`src/rtl/valet_pkg.sv`:
```
// Shared types and helpers for the valet parking-lot controller.
package valet_pkg;

  localparam int unsigned PLATE_WIDTH = 16;
  localparam int unsigned CYCLE_WIDTH = 16;
  // Upper bound on slot count supported by the priority-encoder helpers.
  localparam int unsigned MAX_SLOTS   = 256;

  // Slot record as seen by the transaction log at default widths.
  typedef struct packed {
    logic                   occupied;
    logic [PLATE_WIDTH-1:0] plate;
    logic                   vip;
    logic [CYCLE_WIDTH-1:0] park_cycle;
  } slot_t;

  // Event kinds reported to the transaction log.
  typedef enum logic {
    EV_PARK     = 1'b0,
    EV_RETRIEVE = 1'b1
  } lot_event_e;

  // Lowest index i < n whose occupied bit is clear (0 if none).
  function automatic int unsigned lowest_free(input logic [MAX_SLOTS-1:0] occ,
                                              input int unsigned n);
    int unsigned idx;
    idx = 0;
    for (int unsigned i = n; i > 0; i--) begin
      if (!occ[i-1]) idx = i - 1;
    end
    return idx;
  endfunction

  // Lowest set bit of a match vector (0 if none).
  function automatic int unsigned lowest_match(input logic [MAX_SLOTS-1:0] match);
    int unsigned idx;
    idx = 0;
    for (int unsigned i = MAX_SLOTS; i > 0; i--) begin
      if (match[i-1]) idx = i - 1;
    end
    return idx;
  endfunction

endpackage

```
`src/rtl/valet_fifo.sv`:
```
// Parametrised wait queue: push/pop in the same cycle keeps the count unchanged.
module valet_fifo #(
  parameter int unsigned WIDTH = 16,
  parameter int unsigned DEPTH = 4
) (
  input  logic                         clk,
  input  logic                         rst_n,
  input  logic                         push,
  input  logic [WIDTH-1:0]             push_data,
  input  logic                         pop,
  output logic [WIDTH-1:0]             head,
  output logic                         full,
  output logic                         empty,
  output logic [$clog2(DEPTH+1)-1:0]   count
);

  localparam int unsigned PTR_W = $clog2(DEPTH);
  localparam int unsigned CNT_W = $clog2(DEPTH+1);

  logic [WIDTH-1:0] mem [DEPTH];
  logic [PTR_W-1:0] rd_ptr;
  logic [PTR_W-1:0] wr_ptr;
  logic             do_push;
  logic             do_pop;

  function automatic logic [PTR_W-1:0] next_ptr(input logic [PTR_W-1:0] p);
    return (p == PTR_W'(DEPTH - 1)) ? '0 : p + PTR_W'(1);
  endfunction

  assign empty   = (count == '0);
  assign full    = (count == CNT_W'(DEPTH));
  assign head    = mem[rd_ptr];
  assign do_pop  = pop && !empty;
  assign do_push = push && (!full || do_pop);

  // Storage write; contents need no reset since count gates visibility.
  always_ff @(posedge clk) begin
    if (do_push) mem[wr_ptr] <= push_data;
  end

  // Pointer and fill-level bookkeeping.
  always_ff @(posedge clk) begin
    if (!rst_n) begin
      rd_ptr <= '0;
      wr_ptr <= '0;
      count  <= '0;
    end else begin
      if (do_push) wr_ptr <= next_ptr(wr_ptr);
      if (do_pop)  rd_ptr <= next_ptr(rd_ptr);
      case ({do_push, do_pop})
        2'b10:   count <= count + CNT_W'(1);
        2'b01:   count <= count - CNT_W'(1);
        default: count <= count;
      endcase
    end
  end

endmodule

```
`src/rtl/valet_lot_ctrl.sv`:
```
// Valet lot controller: VIP/standard wait queues, lowest-free-slot parking,
// plate-based retrieval with dwell measurement, and chaos lockdown.
module valet_lot_ctrl #(
  parameter int unsigned NUM_SLOTS   = 8,
  parameter int unsigned QUEUE_DEPTH = 4,
  parameter int unsigned PLATE_W     = 16,
  parameter int unsigned CYCLE_W     = 16
) (
  input  logic                               clk,
  input  logic                               rst_n,
  input  logic                               arrive_valid,
  input  logic [PLATE_W-1:0]                 arrive_plate,
  input  logic                               arrive_vip,
  output logic                               arrive_ready,
  input  logic                               retrieve_valid,
  input  logic [PLATE_W-1:0]                 retrieve_plate,
  input  logic                               chaos_en,
  output logic                               park_valid,
  output logic [$clog2(NUM_SLOTS)-1:0]       park_slot,
  output logic [PLATE_W-1:0]                 park_plate,
  output logic                               park_vip,
  output logic                               done_valid,
  output logic                               done_found,
  output logic [$clog2(NUM_SLOTS)-1:0]       done_slot,
  output logic [CYCLE_W-1:0]                 done_dwell,
  output logic [$clog2(NUM_SLOTS+1)-1:0]     occupancy,
  output logic [$clog2(QUEUE_DEPTH+1)-1:0]   vip_count,
  output logic [$clog2(QUEUE_DEPTH+1)-1:0]   std_count
);
  import valet_pkg::*;

  localparam int unsigned SLOT_W = $clog2(NUM_SLOTS);
  localparam int unsigned OCC_W  = $clog2(NUM_SLOTS+1);

  typedef struct packed {
    logic               occupied;
    logic [PLATE_W-1:0] plate;
    logic               vip;
    logic [CYCLE_W-1:0] park_cycle;
  } lot_slot_t;

  lot_slot_t          slots [NUM_SLOTS];
  logic [CYCLE_W-1:0] cycle_cnt;

  logic               vip_full, vip_empty, std_full, std_empty;
  logic [PLATE_W-1:0] vip_head, std_head;
  logic               vip_push, std_push;

  logic [NUM_SLOTS-1:0] occ;
  logic [NUM_SLOTS-1:0] match;
  logic                 any_free;
  logic                 hit;
  logic                 pop_vip;
  logic                 pop_std;
  logic                 do_park;
  logic [SLOT_W-1:0]    free_idx;
  logic [SLOT_W-1:0]    match_idx;
  logic [PLATE_W-1:0]   park_src_plate;

  assign arrive_ready = arrive_vip ? !vip_full : !std_full;
  assign vip_push     = arrive_valid && arrive_ready && arrive_vip;
  assign std_push     = arrive_valid && arrive_ready && !arrive_vip;

  valet_fifo #(.WIDTH(PLATE_W), .DEPTH(QUEUE_DEPTH)) u_vip_q (
    .clk(clk), .rst_n(rst_n), .push(vip_push), .push_data(arrive_plate),
    .pop(pop_vip), .head(vip_head), .full(vip_full), .empty(vip_empty),
    .count(vip_count)
  );

  valet_fifo #(.WIDTH(PLATE_W), .DEPTH(QUEUE_DEPTH)) u_std_q (
    .clk(clk), .rst_n(rst_n), .push(std_push), .push_data(arrive_plate),
    .pop(pop_std), .head(std_head), .full(std_full), .empty(std_empty),
    .count(std_count)
  );

  // Slot selection works off start-of-cycle occupancy, so a slot released by
  // retrieval this cycle is never the one chosen for parking this cycle.
  always_comb begin
    occ   = '0;
    match = '0;
    for (int unsigned i = 0; i < NUM_SLOTS; i++) begin
      occ[i]   = slots[i].occupied;
      match[i] = slots[i].occupied && (slots[i].plate == retrieve_plate);
    end
    any_free       = ~&occ;
    free_idx       = SLOT_W'(lowest_free(MAX_SLOTS'(occ), NUM_SLOTS));
    match_idx      = SLOT_W'(lowest_match(MAX_SLOTS'(match)));
    hit            = retrieve_valid && (|match);
    pop_vip        = any_free && !vip_empty;
    pop_std        = any_free && vip_empty && !std_empty && !chaos_en;
    do_park        = pop_vip || pop_std;
    park_src_plate = pop_vip ? vip_head : std_head;
  end

  // Slot table, cycle counter, occupancy and registered event outputs.
  always_ff @(posedge clk) begin
    if (!rst_n) begin
      for (int unsigned i = 0; i < NUM_SLOTS; i++) slots[i] <= '0;
      cycle_cnt  <= '0;
      occupancy  <= '0;
      park_valid <= 1'b0;
      park_slot  <= '0;
      park_plate <= '0;
      park_vip   <= 1'b0;
      done_valid <= 1'b0;
      done_found <= 1'b0;
      done_slot  <= '0;
      done_dwell <= '0;
    end else begin
      cycle_cnt  <= cycle_cnt + CYCLE_W'(1);
      occupancy  <= occupancy + OCC_W'(do_park) - OCC_W'(hit);
      park_valid <= do_park;
      if (do_park) begin
        slots[free_idx] <= '{occupied: 1'b1, plate: park_src_plate,
                             vip: pop_vip, park_cycle: cycle_cnt};
        park_slot  <= free_idx;
        park_plate <= park_src_plate;
        park_vip   <= pop_vip;
      end
      if (hit) slots[match_idx].occupied <= 1'b0;
      done_valid <= retrieve_valid;
      done_found <= hit;
      done_slot  <= hit ? match_idx : '0;
      done_dwell <= hit ? (cycle_cnt - slots[match_idx].park_cycle) : '0;
    end
  end

endmodule

```
`config.mk`:
```
export PLATFORM = asap7
export DESIGN_NAME = valet_lot_ctrl
export DESIGN_NICKNAME = d
export VERILOG_FILES = /design/src/rtl/valet_pkg.sv /design/src/rtl/valet_fifo.sv /design/src/rtl/valet_lot_ctrl.sv
export SDC_FILE = /design/constraint.sdc
export NUM_CORES = 1
export LEC_CHECK = 0
export BUFFER_PORTS_ARGS = -buffer_cell BUFx3_ASAP7_75t_R
export CAP_MARGIN = 20
export CORE_MARGIN = 1.2
export CORE_UTILIZATION = 50
export CORNER = BC
export DETAILED_ROUTE_END_ITERATION = 6
export PLACE_DENSITY = 0.82
export SYNTH_ARGS = -nofsm -noshare
export SYNTH_HDL_FRONTEND = slang
export SYNTH_HIERARCHICAL = 1
export SYNTH_MINIMUM_KEEP_SIZE = 0
export SYNTH_SLANG_ARGS = --single-unit
```
`constraint.sdc`:
```
# times in ps, capacitances in fF
create_clock -name clk -period 530 [get_ports clk]
set_input_delay 53 -clock clk [delete_from_list [all_inputs] [get_ports clk]]
set_output_delay 53 -clock clk [all_outputs]
set_load 5 [all_outputs]
```
`asap7_excerpts/config.mk`:
```
# Excerpt of asap7/config.mk
# A value set with ?= is a default, which the design's own settings replace.
export DONT_USE_CELLS          = *x1p*_ASAP7* *xp*_ASAP7*
export DONT_USE_CELLS          += SDF* ICG*
export IO_PLACER_H             ?= M4
export IO_PLACER_V             ?= M5
export MIN_ROUTING_LAYER       ?= M2
export MIN_CLK_ROUTING_LAYER   ?= M4
export MAX_ROUTING_LAYER       ?= M7
```
`asap7_excerpts/tech.lef`:
```
# Excerpt of asap7/lef/asap7_tech_1x_201209.lef
LAYER M1
  TYPE ROUTING ;
  DIRECTION VERTICAL ;
  PITCH 0.036 ;
  WIDTH 0.018 ;
END M1
LAYER M2
  TYPE ROUTING ;
  DIRECTION HORIZONTAL ;
  WIDTH 0.018 ;
  PITCH 0.045 0.036 ;
END M2
LAYER M3
  TYPE ROUTING ;
  DIRECTION VERTICAL ;
  PITCH 0.036 ;
  WIDTH 0.018 ;
END M3
LAYER M4
  TYPE ROUTING ;
  DIRECTION HORIZONTAL ;
  PITCH 0.048 ;
  WIDTH 0.024 ;
END M4
LAYER M5
  TYPE ROUTING ;
  DIRECTION VERTICAL ;
  PITCH 0.048 ;
  WIDTH 0.024 ;
END M5
LAYER M6
  TYPE ROUTING ;
  DIRECTION HORIZONTAL ;
  PITCH 0.064 ;
  WIDTH 0.032 ;
END M6
LAYER M7
  TYPE ROUTING ;
  DIRECTION VERTICAL ;
  PITCH 0.064 ;
  WIDTH 0.032 ;
  TYPE ROUTING ;
  DIRECTION VERTICAL ;
END M7
# Excerpt of asap7/lef/asap7sc7p5t_28_R_1x_220121a.lef
SITE asap7sc7p5t
  CLASS CORE ;
  SIZE 0.054 BY 0.270 ;
END asap7sc7p5t
```
`asap7_excerpts/setRC.tcl`:
```
# Excerpt of asap7/setRC.tcl
# Resistance in kohm and capacitance in fF, per um of wire. Final timing uses extracted values instead.
set_layer_rc -layer M2 -resistance 4.62311E-02 -capacitance 1.84542E-01
set_layer_rc -layer M3 -resistance 3.63251E-02 -capacitance 1.53955E-01
set_layer_rc -layer M4 -resistance 2.03083E-02 -capacitance 1.89434E-01
set_layer_rc -layer M5 -resistance 1.93005E-02 -capacitance 1.71593E-01
set_layer_rc -layer M6 -resistance 1.18619E-02 -capacitance 1.76146E-01
set_layer_rc -layer M7 -resistance 1.25311E-02 -capacitance 1.47030E-01
set_wire_rc -signal -resistance 3.23151E-02 -capacitance 1.73323E-01
set_wire_rc -clock -resistance 5.13971E-02 -capacitance 1.44549E-01
```
`asap7_excerpts/cells.lib`:
```
/* Excerpt of the cell library that the flow read, with its values unchanged. It holds, for a
   selection of cell families, the type with the most instances after synthesis (run 1). Some cells
   of the worst setup path after synthesis (run 1) are included. Some of that path's arcs have their
   delay table, with only the index points near the path's slews and loads. Of an arc's conditions,
   only those that set its delay on the path are kept. Units and nominal conditions, the same in
   each file, are given once. Everything else is left out. */
/* asap7/lib/NLDM/asap7sc7p5t_AO_RVT_FF_nldm_211120.lib.gz */
library (asap7sc7p5t_AO_RVT_FF_nldm_211120) {
  delay_model : table_lookup;
  capacitive_load_unit (1,ff);
  leakage_power_unit : "1pW";
  time_unit : "1ps";
  voltage_unit : "1V";
  nom_temperature : 0;
  nom_voltage : 0.77;
  operating_conditions (PVT_0P77V_0C) {
    process : 1;
    temperature : 0;
    voltage : 0.77;
  }
  cell (AO21x1_ASAP7_75t_R) {
    area : 0.08748;
    leakage_power () {
      value : 82.0151;
    }
    pin (Y) {
      direction : output;
      function : "(A1 * A2) + (B)";
    }
    pin (A1) {
      direction : input;
      capacitance : 0.620008;
      rise_capacitance : 0.620008;
      fall_capacitance : 0.611597;
    }
    pin (A2) {
      direction : input;
      capacitance : 0.634173;
      rise_capacitance : 0.634173;
      fall_capacitance : 0.634001;
    }
    pin (B) {
      direction : input;
      capacitance : 0.634463;
      rise_capacitance : 0.626818;
      fall_capacitance : 0.634463;
    }
  }
}
/* asap7/lib/NLDM/asap7sc7p5t_INVBUF_RVT_FF_nldm_220122.lib.gz */
library (asap7sc7p5t_INVBUF_RVT_FF_nldm_211120) {
  lu_table_template (delay_template_7x7_x1) {
    variable_1 : input_net_transition;
    variable_2 : total_output_net_capacitance;
  }
  cell (BUFx2_ASAP7_75t_R) {
    area : 0.0729;
    pin (Y) {
      direction : output;
      function : "A";
      timing () {
        related_pin : "A";
        timing_sense : positive_unate;
        timing_type : combinational;
        cell_fall (delay_template_7x7_x1) {
          index_1 ("5, 10, 20");
          index_2 ("2.88, 5.76, 11.52, 23.04");
          values ( \
            "15.6055, 19.421, 26.363, 39.8217", \
            "17.2451, 21.0313, 27.9712, 41.4448", \
            "20.3794, 24.1683, 31.066, 44.5322" \
          );
        }
      }
    }
    pin (A) {
      direction : input;
      capacitance : 0.577042;
      rise_capacitance : 0.577042;
      fall_capacitance : 0.576706;
    }
  }
  cell (INVx1_ASAP7_75t_R) {
    area : 0.04374;
    leakage_power () {
      value : 32.6162;
    }
    pin (Y) {
      direction : output;
      function : "!A";
      timing () {
        related_pin : "A";
        timing_sense : negative_unate;
        timing_type : combinational;
        cell_fall (delay_template_7x7_x1) {
          index_1 ("20, 40");
          index_2 ("0.72, 1.44");
          values ( \
            "7.4414, 10.1602", \
            "9.35102, 13.0167" \
          );
        }
      }
    }
    pin (A) {
      direction : input;
      capacitance : 0.683716;
      rise_capacitance : 0.683678;
      fall_capacitance : 0.683716;
    }
  }
}
/* asap7/lib/NLDM/asap7sc7p5t_SIMPLE_RVT_FF_nldm_211120.lib.gz */
library (asap7sc7p5t_SIMPLE_RVT_FF_nldm_250407) {
  lu_table_template (delay_template_7x7) {
    variable_1 : input_net_transition;
    variable_2 : total_output_net_capacitance;
  }
  cell (AND2x2_ASAP7_75t_R) {
    area : 0.08748;
    pin (Y) {
      direction : output;
      function : "(A * B)";
      timing () {
        related_pin : "B";
        timing_sense : positive_unate;
        timing_type : combinational;
        cell_fall (delay_template_7x7) {
          index_1 ("10, 20");
          index_2 ("1.44, 2.88");
          values ( \
            "15.5715, 17.8149", \
            "18.7696, 20.9977" \
          );
        }
      }
    }
    pin (A) {
      direction : input;
      capacitance : 0.565527;
      rise_capacitance : 0.565527;
      fall_capacitance : 0.554236;
    }
    pin (B) {
      direction : input;
      capacitance : 0.577011;
      rise_capacitance : 0.576139;
      fall_capacitance : 0.577011;
    }
  }
  cell (AND3x1_ASAP7_75t_R) {
    area : 0.08748;
    cell_leakage_power : 64.4823;
    leakage_power () {
      value : 64.4823;
    }
    pin (Y) {
      direction : output;
      function : "(A * B * C)";
    }
    pin (A) {
      direction : input;
      capacitance : 0.653322;
      rise_capacitance : 0.652422;
      fall_capacitance : 0.653322;
    }
    pin (B) {
      direction : input;
      capacitance : 0.612447;
      rise_capacitance : 0.612447;
      fall_capacitance : 0.601276;
    }
    pin (C) {
      direction : input;
      capacitance : 0.645417;
      rise_capacitance : 0.645417;
      fall_capacitance : 0.633478;
    }
  }
  cell (FAx1_ASAP7_75t_R) {
    area : 0.20412;
    pin (CON) {
      direction : output;
      function : "(!A * !B) + (!A * !CI) + (!B * !CI)";
      timing () {
        related_pin : "B";
        timing_sense : negative_unate;
        timing_type : combinational;
        when : "(!A * CI)";
        cell_rise (delay_template_7x7) {
          index_1 ("10, 20");
          index_2 ("1.44, 2.88");
          values ( \
            "20.2073, 27.7432", \
            "23.1567, 30.7468" \
          );
        }
      }
    }
    pin (SN) {
      direction : output;
      function : "(A * B * !CI) + (A * !B * CI) + (!A * B * CI) + (!A * !B * !CI)";
    }
    pin (A) {
      direction : input;
      capacitance : 2.04328;
      rise_capacitance : 2.04328;
      fall_capacitance : 2.0414;
    }
    pin (B) {
      direction : input;
      capacitance : 2.24198;
      rise_capacitance : 2.23871;
      fall_capacitance : 2.24198;
    }
    pin (CI) {
      direction : input;
      capacitance : 1.65129;
      rise_capacitance : 1.64904;
      fall_capacitance : 1.65129;
    }
  }
  cell (NAND2x1_ASAP7_75t_R) {
    area : 0.08748;
    pin (Y) {
      direction : output;
      function : "(!A) + (!B)";
      timing () {
        related_pin : "B";
        timing_sense : negative_unate;
        timing_type : combinational;
        cell_fall (delay_template_7x7) {
          index_1 ("10, 20");
          index_2 ("0.72, 1.44");
          values ( \
            "6.2146, 8.04685", \
            "7.52647, 9.95867" \
          );
        }
      }
    }
    pin (A) {
      direction : input;
      capacitance : 1.07898;
      rise_capacitance : 1.07898;
      fall_capacitance : 1.04531;
    }
    pin (B) {
      direction : input;
      capacitance : 1.08055;
      rise_capacitance : 1.07894;
      fall_capacitance : 1.08055;
    }
  }
}
/* asap7/lib/NLDM/asap7sc7p5t_SEQ_RVT_FF_nldm_220123.lib */
library (asap7sc7p5t_SEQ_RVT_FF_nldm_220123) {
  cell (DFFHQNx1_ASAP7_75t_R) {
    area : 0.2916;
    leakage_power () {
      value : 150.698;
    }
    pin (QN) {
      direction : output;
      function : "IQN";
    }
    pin (CLK) {
      direction : input;
      capacitance : 0.52201;
      rise_capacitance : 0.517449;
      fall_capacitance : 0.52201;
    }
    pin (D) {
      direction : input;
      capacitance : 0.62135;
      rise_capacitance : 0.62135;
      fall_capacitance : 0.619256;
    }
    ff (IQN,IQNN) {
      clocked_on : "CLK";
      next_state : "!D";
    }
  }
}
```
Cells and area after synthesis (run 1), for the excerpt's cell types:

Instances and area
* DFFHQNx1: number 472, area of all instances 137.635 µm²
* INVx1: number 328, area of all instances 14.347 µm²
* AO21x1: number 303, area of all instances 26.506 µm²
* AND3x1: number 278, area of all instances 24.319 µm²
* BUFx2: number 173, area of all instances 12.612 µm²
* NAND2x1: number 136, area of all instances 11.897 µm²
* AND2x2: number 105, area of all instances 9.185 µm²
* FAx1: number 2, area of all instances 0.408 µm²
* types not in the excerpt (44): number 1139, area of all instances 129.441 µm²
* all cells: number 2936, area of all instances 366.352 µm²

Worst setup path after synthesis (run 1), arc by arc:

OpenSTA, ideal clock, no wires.

* kind: input port to flip-flop
* input arrival: 53.0 ps

Arc by arc
* BUFx2: timing arc A -> Y, edges fall -> fall, input slew 0.0 ps, fanout 6, load 5.35 fF, cell delay 17.3 ps
* BUFx2: timing arc A -> Y, edges fall -> fall, input slew 16.3 ps, fanout 10, load 9.26 fF, cell delay 27.2 ps
* AO22x1: timing arc A2 -> Y, edges fall -> fall, input slew 25.8 ps, fanout 1, load 0.61 fF, cell delay 21.6 ps
* OR4x1: timing arc C -> Y, edges fall -> fall, input slew 7.8 ps, fanout 1, load 0.63 fF, cell delay 25.2 ps
* OR4x1: timing arc D -> Y, edges fall -> fall, input slew 9.4 ps, fanout 3, load 2.14 fF, cell delay 31.4 ps
* AO32x1: timing arc B1 -> Y, edges fall -> fall, input slew 17.1 ps, fanout 2, load 1.50 fF, cell delay 26.6 ps
* AOI221x1: timing arc A1 -> Y, edges fall -> rise, input slew 12.4 ps, fanout 9, load 7.81 fF, cell delay 38.8 ps
* BUFx3: timing arc A -> Y, edges rise -> rise, input slew 73.6 ps, fanout 10, load 6.75 fF, cell delay 29.0 ps
* NAND2x1: timing arc B -> Y, edges rise -> fall, input slew 18.1 ps, fanout 1, load 0.44 fF, cell delay 6.4 ps
* OA211x2: timing arc C -> Y, edges fall -> fall, input slew 7.9 ps, fanout 1, load 1.16 fF, cell delay 27.4 ps
* OA31x2: timing arc A3 -> Y, edges fall -> fall, input slew 10.5 ps, fanout 2, load 3.49 fF, cell delay 21.4 ps
* FAx1: timing arc B -> CON, edges fall -> rise, input slew 14.8 ps, fanout 2, load 1.70 fF, cell delay 23.0 ps
* INVx1: timing arc A -> Y, edges rise -> fall, input slew 37.2 ps, fanout 2, load 1.23 fF, cell delay 11.6 ps
* AND2x2: timing arc B -> Y, edges fall -> fall, input slew 14.3 ps, fanout 1, load 1.00 fF, cell delay 16.3 ps
* AO31x2: timing arc B -> Y, edges fall -> fall, input slew 6.3 ps, fanout 1, load 1.16 fF, cell delay 14.5 ps
* OA31x2: timing arc A3 -> Y, edges fall -> fall, input slew 6.3 ps, fanout 2, load 2.06 fF, cell delay 18.0 ps
* OA31x2: timing arc A1 -> Y, edges fall -> fall, input slew 11.2 ps, fanout 5, load 3.54 fF, cell delay 21.9 ps
* OR4x1: timing arc C -> Y, edges fall -> fall, input slew 14.9 ps, fanout 2, load 1.92 fF, cell delay 31.2 ps
* NAND3x1: timing arc C -> Y, edges fall -> rise, input slew 16.0 ps, fanout 1, load 0.65 fF, cell delay 14.3 ps
* AND3x1: timing arc C -> Y, edges rise -> rise, input slew 15.4 ps, fanout 1, load 0.62 fF, cell delay 18.1 ps

* data arrival time: 494.0 ps
* required time: 514.7 ps
* setup slack: 20.7 ps

==> summary.md, run 1 <==
| Metric | Value |
|---|---|
| Run status | `complete, but fails checks` |
| Failing checks | `max-slew violations` |
| R2r setup slk | `41 ps` |
| Fraction of layout cells with a size suffix above 1 | `24.85%` |
| Pleak | `259.5 nW` |
| Vias in the first global route | `23,050` |
| Routed M4 length | `1069 um` |
| Clk pin slew, worst setup/hold paths | `15 ps` |
| Syn_nets | `2,976` |
| Starting Density | `50.76%` |
| Ys Warns | `34` |
| Drc violations | `0` |
| PD cells | `8102 nW/um^2` |
| TNS Setup | `0 ps` |
| Sequential cell area | `137.7 sq um` |
| Post-synthesis sequential area ratio | `37.57%` |
| ANT nets after route | `0` |
| WP data required | `596 ps` |
| WHS | `3.652 ps` |
| Synth cell types | `52` |
| Port bufs | `90` |
| Final GP Congestion | `0.6418` |
| Core area | `721.7 sq um` |
| Fin crit period | `489.4 ps` |
| Synthesized cell area | `366.4 sq um` |
| Max VDD drop | `6.823 mV` |
| Max-slew violations | `148` |
| Final hold viol count | `0` |
| Crit path max fanout | `45` |
| Multi-input gate area | `196.0 sq um` |
| H-tree depth | `1` |
| Wire length of the first global-routing pass | `13,030 um` |
| Vias | `26,980` |
| Critical path class | `reg -> reg` |
| Vias per cell | `8.504` |
| Top Layer Used | `M6` |
| Setup violators final | `0` |
| Peak Freq | `2.044 GHz` |
| Routed WL per cell | `2.784 um` |
| M3 routed WL | `4435 um` |
| Antenna diode count | `0` |
| Top FF cell, synth | `DFFHQNx1` |
| Clock sinks | `472` |
| GRT Residual Overflow | `0` |
| Clock Tree Root | `BUFx8` |
| FP Rows | `99` |
| Area of the die | `868.4 sq um` |
| Least-Margin Pin Slew | `663.4 ps` |
| Chip height | `29.47 um` |
| TritonCTS buffer count | `26` |
| Drt total wl | `8835 um` |
| CTS tree | `done` |
| Critical Path Start Type | `flip-flop` |
| Nets | `2,946` |
| Initial DRC Count | `997` |
| Final period util | `92.33%` |
| Drt pass-1 iters | `4` |
| Worst path arrival time | `555 ps` |
| Hold Path Class | `in -> reg` |
| Clk buf depth | `3` |
| Post-Syn Area per Cell | `0.1248 sq um` |
| Post-Synthesis Cells | `2,936` |
| Ys async rst share | `0%` |
| Pin count of the biggest net entering global routing | `159` |
| Fillers | `3,546` |
| Area grow syn2layout | `4.322%` |
| Routed M2 length | `3082 um` |
| I/O pin count | `91` |
| All-Layer GR Usage | `11.72%` |
| Seq cells post-synth | `472` |
| Max_cap viols | `0` |
| Clk Latency, worst-skew pair | `88 ps` |
| Chip width | `29.47 um` |
| CP Capture Type | `flip-flop` |
| Final Skew | `17.74 ps` |
| DP Wirelength | `5955 um` |
| Max_slew headroom | `-107.3%` |
| Unrepaired setup endpoints after global routing | `false` |
[sequential cells by signal, summed over array words and instances, names as in the netlist, 3 cells and up, named ones only]
register       cells
cycle_cnt         16
done_slot          3
u_vip_q/count      3
occupancy          4
park_plate        16
u_std_q/mem       64
slots            264
park_slot          3
done_dwell        16
u_vip_q/mem       64
u_std_q/count      3
[cells in the final DEF (no fill, tap or decap), drive strengths merged, types with 13 or more instances in the layout]
cell type,n
NOR2,71
AND5,19
OA211,83
AO22,16
OA21,69
INV,342
OR3,223
AO221,13
NAND2,140
AOI22,18
AND3,280
DFFHQN,472
OR5,16
AOI21,61
AND2,107
AND4,26
BUF,204
OAI21,149
XNOR2,40
XOR2,72
AO21,362
OR2,31
OR4,30
[path summary, 6_finish.rpt]
kind                                      endpoint              from  depth (start not counted)
worst max register to register      done_dwell[15]      slots[1][21]                         17
worst min-delay path            u_vip_q/mem[2][14]  arrive_plate[14]                          3
worst max-delay path                done_dwell[15]      slots[1][21]                         17
worst min register to register         slots[3][8]       slots[3][8]                          2
[critical path, stage by stage (launching register included)]
cell and delay [ps]:
DFFHQNx1 47, AO22x1 24, OR5x1 31, OR5x1 29, OR5x1 41, NOR2x1 14
AOI221x1 14, BUFx6f 20, BUFx6f 23, AND2x2 29, AOI21x1 8, AO32x1 31
OR3x2 22, AND4x1 36, AND3x1 28, OA211x2 23, OA31x2 18, OA21x2 15
[repair_timing]
| item | CTS | global route |
|---|---|---|
| setup buffers | 0 | 0 |
| resized for setup | 0 | 0 |
| endpoints found under the hold margin | 75 | 14 |
| hold buffers | 21 | 11 |
[logic make-up (layout without fill, tap and decap cells)]
group           Yosys count  after routing  synth area share, %
compound gates          827            827                24.38
xor+xnor                112            112                4.907
fa+ha+maj                 7              7               0.2905
buf+inv                 559            548                8.935
flops                   472            472                37.57
simple gates            959            959                23.91
[stage by stage]
step	util [%]	total power, mW	instance area [sq um]	cells	worst slack, ps
after CTS	52.84	3.089	381.4	3162	49.40
final	52.96	3.096	382.2	3173	40.64
after global routing	52.96	3.149	382.2	3173	33.09
after global placement	50.95	2.020	367.7	3094	11.17
after floorplan	-	1.951	366.4	2936	20.71
after detailed placement	50.95	2.024	367.7	3094	8.457
[synthesized netlist by cell type (11+ instances only)]
| library cell | n | area, sq um |
|---|---|---|
| OR5x1 | 16 | 1.866 |
| OA211x2 | 83 | 9.681 |
| DFFHQNx1 | 472 | 137.6 |
| AOI22x1 | 18 | 2.624 |
| AO32x1 | 11 | 1.283 |
| BUFx6f | 13 | 1.895 |
| AO22x1 | 16 | 2.100 |
| NAND2x1 | 136 | 11.90 |
| AND4x1 | 25 | 2.552 |
| OAI21x1 | 149 | 17.38 |
| XOR2x2 | 71 | 11.39 |
| BUFx2 | 173 | 12.61 |
| OA21x2 | 69 | 7.042 |
| AO21x2 | 59 | 6.022 |
| AOI21x1 | 61 | 7.115 |
| INVx1 | 328 | 14.35 |
| NOR2x1 | 69 | 6.036 |
| BUFx3 | 31 | 2.712 |
| XNOR2x2 | 40 | 6.415 |
| AO221x1 | 13 | 1.895 |
| AO21x1 | 303 | 26.51 |
| OA22x2 | 12 | 1.750 |
| OR3x1 | 221 | 19.33 |
| AND5x1 | 18 | 2.100 |
| AND3x1 | 278 | 24.32 |
| OR2x2 | 31 | 2.712 |
| OR4x1 | 30 | 3.062 |
| AND2x2 | 105 | 9.185 |
[layer usage]
metal / vias to the layer above / track usage, %
M7: - / 0
M6: 0 / 0
M5: 6 / 1.981
M4: 177 / 2.449
M3: 2152 / 24.79
M2: 14650 / 27.52
M1: 9995 / -
[final cells by class]
class,count,share of cell area (%)
Clock buffer,40,2.804
Clock inverter,7,0.3700
Inverter,337,3.910
Multi-Input combinational cell,1905,51.28
Sequential cell,472,36.02
Tap cell,248,1.892
Timing Repair Buffer,164,3.723
[power by group]
group	internal (mW)	switching (mW)	total [mW]
Sequential	1.49	0.0627	1.55
Combinational	0.209	0.226	0.435
Clock	0.591	0.516	1.11
No activity file was read; power rests on OpenSTA's default activity.
==> inputs of run 2 (changes only) <==
--- a/config.mk
+++ b/config.mk
@@ -7,11 +7,14 @@
 export LEC_CHECK = 0
 export BUFFER_PORTS_ARGS = -buffer_cell BUFx3_ASAP7_75t_R
 export CAP_MARGIN = 20
+export CELL_PAD_IN_SITES_DETAIL_PLACEMENT = 1
+export CELL_PAD_IN_SITES_GLOBAL_PLACEMENT = 1
 export CORE_MARGIN = 1.2
-export CORE_UTILIZATION = 50
+export CORE_UTILIZATION = 45
 export CORNER = BC
 export DETAILED_ROUTE_END_ITERATION = 6
-export PLACE_DENSITY = 0.82
+export GPL_ROUTABILITY_DRIVEN = 0
+export PLACE_DENSITY = 0.89
 export SYNTH_ARGS = -nofsm -noshare
 export SYNTH_HDL_FRONTEND = slang
 export SYNTH_HIERARCHICAL = 1
==> constraint.sdc (replaced) <==
# times in ps, capacitances in fF
create_clock -name clk -period 450 [get_ports clk]
set_input_delay 45 -clock clk [delete_from_list [all_inputs] [get_ports clk]]
set_output_delay 45 -clock clk [all_outputs]
set_load 5 [all_outputs]
==> summary.md, run 2 (synthesized netlist as in run 1, its figures left out) <==
| Metric | Value |
|---|---|
| Max VDD drop | `5.097 mV (-25%)` |
| I/O pin count | `91 (unchanged)` |
| Largest registers | `slots (264), u_std_q/mem (64), u_vip_q/mem (64)` |
| Area grow syn2layout | `10.01%` |
| Pin count of the biggest net entering global routing | `168 (+5.7%)` |
| DP Wirelength | `7146 um (+20%)` |
| Final Skew | `11.25 ps (-6.492 ps)` |
| Multi-input gate area | `196.2 sq um (+0.13%)` |
| Drt total wl | `10,460 um (+18%)` |
| Crit path from | `slots[6][21]` |
| Critical path class | `reg -> reg` |
| TritonCTS buffer count | `26 (unchanged)` |
| Reg2reg path depth | `18 (+1)` |
| Fin crit period | `476.6 ps (-12.73 ps)` |
| Clk Latency, worst-skew pair | `80 ps (-7 ps)` |
| Crit path max fanout | `17 (-62%)` |
| Pleak | `285.9 nW (+10%)` |
| Run status | `complete, but fails checks` |
| R2r setup slk | `-27 ps (-67 ps)` |
| Commonest non-fill, non-tap cell in the layout | `DFFHQNx1` |
| Nets | `3,146 (+6.8%)` |
| GRT Residual Overflow | `0 (unchanged)` |
| Core area | `806.8 sq um (+12%)` |
| Starting Density | `45.41% (-5.4 points)` |
| Vias in the first global route | `26,740 (+16%)` |
| Final hold viol count | `0 (unchanged)` |
| Vias | `28,460 (+5.5%)` |
| WP data required | `518 ps (-78 ps)` |
| Wire length of the first global-routing pass | `15,360 um (+18%)` |
| Hold Path Class | `in -> reg` |
| Final period util | `105.9% (+14 points)` |
| Reg2Reg Capture Point | `done_dwell[14]` |
| Register with the most flip-flops | `slots` |
| Antenna diode count | `0 (unchanged)` |
| Clock sinks | `472 (unchanged)` |
| Hold Path Origin | `arrive_plate[14]` |
| CTS tree | `done` |
| Critical Path Start Type | `flip-flop` |
| Drt pass-1 iters | `4 (unchanged)` |
| Max_slew headroom | `22.56% (+130 points)` |
| Chip height | `30.93 um (+5.0%)` |
| Worst R2R Start | `slots[6][21]` |
| Worst path arrival time | `545 ps (-10 ps)` |
| Max_cap viols | `0 (unchanged)` |
| Peak Freq | `2.098 GHz (+2.7%)` |
| Max FFs per register | `264 (unchanged)` |
| Vias per cell | `8.397 (-1.2%)` |
| Hold depth | `4 (+1)` |
| Initial DRC Count | `756 (-24%)` |
| Fin worst setup slack | `-26.63 ps (-67.27 ps)` |
| Sequential cell area | `137.7 sq um (unchanged)` |
| Clock Tree Root | `BUFx8` |
| All-Layer GR Usage | `12.62% (+0.90 points)` |
| Port bufs | `90 (unchanged)` |
| Setup violators final | `10 (+10)` |
| Most frequent cells in the layout | `470 x DFFHQNx1, 327 x INVx1, 303 x AO21x1` |
| Max-slew violations | `0 (-100%)` |
| Clk buf depth | `3 (unchanged)` |
| Chip width | `30.93 um (+5.0%)` |
| PD cells | `9348 nW/um^2 (+15%)` |
| Clk pin slew, worst setup/hold paths | `18 ps (+2 ps)` |
| H-tree depth | `1 (unchanged)` |
| Area of the die | `956.8 sq um (+10%)` |
| CP Capture Type | `flip-flop` |
| Fillers | `5,326 (+50%)` |
| Place WS | `-40.85 ps (-49.31 ps)` |
| Least-Margin Pin Slew | `247.8 ps (-415.6 ps)` |
| Unrepaired setup endpoints after global routing | `true` |
| Finished Core Util | `49.95% (-3.0 points)` |
| ANT nets after route | `0 (unchanged)` |
| Failing checks | `negative setup slack` |
| Fraction of layout cells with a size suffix above 1 | `29.81% (+5.0 points)` |
| Total Power | `3.767 mW (+22%)` |
| Drc violations | `0 (unchanged)` |
| WHS Endpoint | `u_vip_q/mem[1][14]` |
| FP Rows | `105 (+6.1%)` |
| Routed WL per cell | `3.085 um (+11%)` |
## run 2: changes by cell type in the layout (fill, tap and decap cells not counted), sizes merged
cell     previous run  this run
BUF               204       404
CKINVDC             2         3
## run 2: worst max path at each step
stage	cells after the start	slack, ps	to
2_1_floorplan	20	-30	done_dwell[14]
3_3_place_gp	21	-36	done_dwell[8]
3_5_place_dp	20	-41	done_dwell[14]
4_1_cts	19	-19	done_dwell[14]
5_1_grt	19	-33	done_dwell[14]
6_report	18	-27	done_dwell[14]
## run 2: routing by layer
metal	GRT usage, %	wire length, um	vias to the layer above
M1	-	-	10400
M2	26.91	3422	15780
M3	28.76	5527	2049
M4	2.503	1185	231
M5	2.413	319	2
M6	0	0	0
M7	0	0	-
## run 2: worst max-delay path, stage by stage, from the launching register on
cell      delay, ps
DFFHQNx1         44
XNOR2x2          29
OR5x1            33
OR4x1            25
OR4x1            27
AO32x1           28
AOI221x1         22
BUFx6f           20
BUFx6f           13
BUFx6f           15
NAND2x1           8
OA211x2          27
OR3x1            25
NAND2x1          19
XNOR2x2          30
OA31x2           23
OR4x1            34
NAND3x1          11
AND3x1           19
## run 2: final cells by class
type                            count  area share, %
Multi-Input combinational cell   1905          48.69
Timing Repair Buffer              364          8.252
Clock inverter                      8         0.4052
Clock buffer                       40          2.876
Inverter                          337          3.712
Tap cell                          263          1.903
Sequential cell                   472          34.16
## run 2: what timing repair did
action,4_1_cts,5_1_grt
gates cloned,1,0
setup buffers,7,0
endpoints found under the setup margin,10,12
pin swaps,15,6
hold endpoints to repair,136,0
hold buffers,44,0
resized for setup,5,0
## run 2: where the power goes
| group | internal (mW) | switching (mW) | total (mW) |
|---|---|---|---|
| Sequential | 1.76 | 0.0722 | 1.83 |
| Clock | 0.761 | 0.619 | 1.38 |
| Combinational | 0.268 | 0.291 | 0.559 |
## run 2: stage by stage
stage	cells	cell area, sq um	hold slack (ps)	setup TNS, ps
2_1_floorplan	2936	367.9	40.38	-124.0
3_3_place_gp	3289	385.4	41.54	-283.8
3_5_place_dp	3289	385.4	41.79	-340.4
4_1_cts	3389	402.8	0.06217	-95.90
5_1_grt	3389	403.0	0.9902	-251.5
6_report	3389	403.0	5.382	-184.0
==> inputs of run 3 (changes only) <==
==> config.mk (replaced) <==
export PLATFORM = asap7
export DESIGN_NAME = valet_lot_ctrl
export DESIGN_NICKNAME = d
export VERILOG_FILES = /design/src/rtl/valet_pkg.sv /design/src/rtl/valet_fifo.sv /design/src/rtl/valet_lot_ctrl.sv
export SDC_FILE = /design/constraint.sdc
export NUM_CORES = 1
export LEC_CHECK = 0
export BUFFER_PORTS_ARGS = -buffer_cell BUFx3_ASAP7_75t_R
export CAP_MARGIN = 20
export CORE_MARGIN = 1.2
export CORE_UTILIZATION = 40
export CORNER = BC
export DETAILED_ROUTE_END_ITERATION = 6
export GPL_ROUTABILITY_DRIVEN = 0
export PLACE_DENSITY = 0.71
export SYNTH_ARGS = -nofsm -noshare
export SYNTH_HDL_FRONTEND = slang
export SYNTH_SLANG_ARGS = --single-unit
==> summary.md, run 3 <==
| Metric | Value |
|---|---|
| WHS | `4.816 ps (-0.5667 ps)` |
| Ys async rst share | `0% (unchanged)` |
| TritonCTS buffer count | `26 (unchanged)` |
| Fin worst setup slack | `-25.40 ps (+1.223 ps)` |
| PD cells | `14,650 nW/um^2 (+57%)` |
| I/O pin count | `91 (unchanged)` |
| Chip height | `32.17 um (+4.0%)` |
| Max VDD drop | `5.272 mV (+3.4%)` |
| Clock Tree Root | `BUFx8` |
| Worst R2R Start | `slots[0][25]` |
| Nets | `3,051 (-3.0%)` |
| Max_slew headroom | `18.55% (-4.0 points)` |
| Clk buf depth | `3 (unchanged)` |
| Vias | `25,600 (-10%)` |
| Post-route insts no fill | `3,303 (-2.5%)` |
| Max-slew violations | `0 (unchanged)` |
| Initial DRC Count | `714 (-5.6%)` |
| H-tree depth | `1 (unchanged)` |
| Reg2reg path depth | `21 (+3)` |
| GRT Residual Overflow | `0 (unchanged)` |
| All-Layer GR Usage | `9.711% (-2.9 points)` |
| Most frequent cells in the layout | `470 x DFFHQNx1, 373 x AO21x1, 301 x BUFx3` |
| Synthesized cell area | `354.5 sq um (-3.2%)` |
| Max FFs per register | `264 (unchanged)` |
| Place WS | `-49.11 ps (-8.260 ps)` |
| Vias in the first global route | `22,050 (-18%)` |
| Unrepaired setup endpoints after global routing | `true` |
| Drt pass-1 iters | `4 (unchanged)` |
| Synth top area share | `38.83% (+1.3 points)` |
| Routed M4 length | `862 um (-27%)` |
| CTS tree | `done` |
| ANT nets after route | `0 (unchanged)` |
| Clock sinks | `472 (unchanged)` |
| Max_cap viols | `0 (unchanged)` |
| Drt total wl | `8670 um (-17%)` |
| DP Wirelength | `5804 um (-19%)` |
| Seq cells post-synth | `472 (unchanged)` |
| Routed WL per cell | `2.625 um (-15%)` |
| M3 routed WL | `4300 um (-22%)` |
| Fraction of layout cells with a size suffix above 1 | `28.51% (-1.3 points)` |
| Register with the most flip-flops | `slots` |
| Post-synthesis xor/xnor area fraction | `6.141% (+1.2 points)` |
| Area grow syn2layout | `10.49%` |
| Pin count of the biggest net entering global routing | `150 (-11%)` |
| Leading area contributor after synthesis | `DFFHQNx1` |
| Drc violations | `0 (unchanged)` |
| Largest registers | `slots (264), u_std_q.mem (64), u_vip_q.mem (64)` |
| Post-Synthesis Cells | `2,806 (-4.4%)` |
| Final period util | `105.6% (-0.27 points)` |
| Cells taking the most area after synthesis | `DFFHQNx1 39%, AO21x1 9.2%, AND3x1 6.5%, OR3x1 4.6%, OAI21x1 4.5%` |
| TNS Setup | `-112.0 ps (+71.95 ps)` |
| Final instance area | `391.7 sq um (-2.8%)` |
| Final Skew | `9.298 ps (-1.948 ps)` |
| Crit path from | `slots[0][25]` |
| Post-synthesis compound-gate area fraction | `21.22% (-3.2 points)` |
| WHS Endpoint | `u_std_q.mem[3][1]` |
| Commonest non-fill, non-tap cell in the layout | `DFFHQNx1` |
| Antenna diode count | `0 (unchanged)` |
| Starting Density | `40.56% (-4.9 points)` |
| Area of the die | `1035 sq um (+8.2%)` |
| Core area | `874.1 sq um (+8.3%)` |
| Chip width | `32.17 um (+4.0%)` |
| Crit path max fanout | `6 (-11)` |
| Setup violators final | `7 (-3)` |
| Failing checks | `negative setup slack` |
| R2r setup slk | `-25 ps (about the same)` |
| Least-Margin Pin Slew | `260.7 ps (+12.83 ps)` |
| Hold Path Class | `in -> reg` |
| Synth cell count leaders | `472 x DFFHQNx1, 374 x AO21x1, 291 x INVx1` |
| Final hold viol count | `0 (unchanged)` |
| Clk Latency, worst-skew pair | `77 ps (-4 ps)` |
| Top FF cell, synth | `DFFHQNx1` |
| DP Area | `375.9 sq um (-2.5%)` |
| Hold depth | `4 (unchanged)` |
| Post-Syn Area per Cell | `0.1263 sq um (+1.2%)` |
| Vias per cell | `7.749 (-7.7%)` |
| Main combinational cell family by area after synthesis | `simple AND/OR/NAND/NOR gates` |
| CP Capture Type | `flip-flop` |
| Wire length of the first global-routing pass | `12,750 um (-17%)` |
| Run status | `complete, but fails checks` |
| Critical path class | `reg -> reg` |
| Most common cell in the netlist | `DFFHQNx1` |
| Routed M2 length | `3352 um (-2.0%)` |
| Synth cell types | `51 (-1.9%)` |
| Hold Path Origin | `arrive_plate[1]` |
| Clk pin slew, worst setup/hold paths | `15 ps (-2 ps)` |
| Critical Path Start Type | `flip-flop` |
| Pleak | `276.0 nW (-3.5%)` |
| FP Rows | `109 (+3.8%)` |
| Simple-Gate Fraction of Synth Area | `24.97% (+1.1 points)` |
| Ys Warns | `1 (-97%)` |
| Port bufs | `90 (unchanged)` |
| Adder-cell share of the synthesized area | `0.5964% (+0.31 points)` |
| Syn_nets | `2,846 (-4.4%)` |
| Fin crit period | `475.4 ps (-1.223 ps)` |
| Reg2Reg Capture Point | `done_dwell[12]` |
| Worst path arrival time | `544 ps (about the same)` |
| Peak Freq | `2.103 GHz (+0.26%)` |
| DP Cell Count | `3,203 (-2.6%)` |
| WP data required | `519 ps (about the same)` |
| Post-synthesis sequential area ratio | `38.83% (+1.3 points)` |
-- run 3: cell types whose count changed after synthesis, moves of 13 or more --
| cell | before | now |
|---|---|---|
| OR2x2 | 31 | 44 |
| AND3x1 | 278 | 264 |
| OA211x2 | 83 | 64 |
| AND2x2 | 105 | 118 |
| INVx1 | 328 | 291 |
| OR3x1 | 221 | 186 |
| OA21x2 | 69 | 31 |
| AOI21x1 | 61 | 23 |
| NOR2x1 | 69 | 157 |
| AO21x1 | 303 | 374 |
| BUFx3 | 31 | 12 |
| NAND2x1 | 136 | 114 |
| AO21x2 | 59 | 2 |
-- run 3: cells by family (layout without fill, tap and decap cells) --
family,count (synthesis),count (layout)
xor gates and xnor gates,134,134
and+or+nand+nor,977,977
DFF,472,472
buffers and inverters,491,715
adders and majority gates,15,15
AOI/OAI and AO/OA,717,717
-- run 3: per-layer routing --
layer / vias to the layer above / share of wire (%) / track usage (%)
M7: - / 0 / 0
M6: 0 / 0 / 0
M5: 0 / 1.8 / 1.156
M4: 117 / 9.9 / 1.924
M3: 1591 / 50 / 20.43
M2: 14020 / 39 / 23.38
M1: 9870 / - / -
-- run 3: power by group --
group,internal (mW),switching (mW),total (mW)
combinational,1.02,1.15,2.17
clock,0.642,0.593,1.24
sequential,2.08,0.250,2.33
total,3.74,2.00,5.74
-- run 3: layout make-up --
cell class	instances	area [sq um]
clock buffers	38	10.09
clock inverters	9	0.9040
fillers	4214	482.4
inverters	291	12.79
multi-input cells	1843	187.9
flip-flops and latches	472	137.7
well taps	273	7.961
repair buffers	377	34.35
-- run 3: worst max-delay path by stage --
stage	end	slack [ps]	cells after the start
global route	done_dwell[12]	-34	21
global placement	done_dwell[12]	-47	22
detailed placement	done_dwell[12]	-49	22
floorplan	done_dwell[12]	-32	22
finish	done_dwell[12]	-25	21
CTS	done_dwell[12]	-21	21
-- run 3: timing repair --
action / CTS / global route
cloned: 0 / 0
endpoints found under the setup margin: 8 / 10
gates resized for setup: 2 / 16
hold buffers: 42 / 2
pin swaps: 8 / 5
hold endpoints to repair: 126 / 5
setup buffers: 3 / 7
-- run 3: worst max-delay path, stage by stage, from the launching register on --
cell      delay [ps]
DFFHQNx1          46
OR2x2             21
OA211x2           29
AND3x4            22
AO33x2            32
AO221x2           37
BUFx6f            19
AND3x1            14
AOI21x1           11
AOI22x1            8
OA211x2           29
INVx2              9
FAx1              19
MAJx2             25
MAJx2             20
MAJx2             19
OA21x2            19
AND3x4            18
OR2x2             17
AO21x2            19
XOR2x1            18
AND2x4            13
-- run 3: stage by stage --
stage | total power [mW] | util [%]
2_1_floorplan | 4.059 | -
3_3_place_gp | 4.519 | 43.01
3_5_place_dp | 4.526 | 43.01
4_1_cts | 5.736 | 44.66
5_1_grt | 5.891 | 44.81
6_report | 5.739 | 44.81
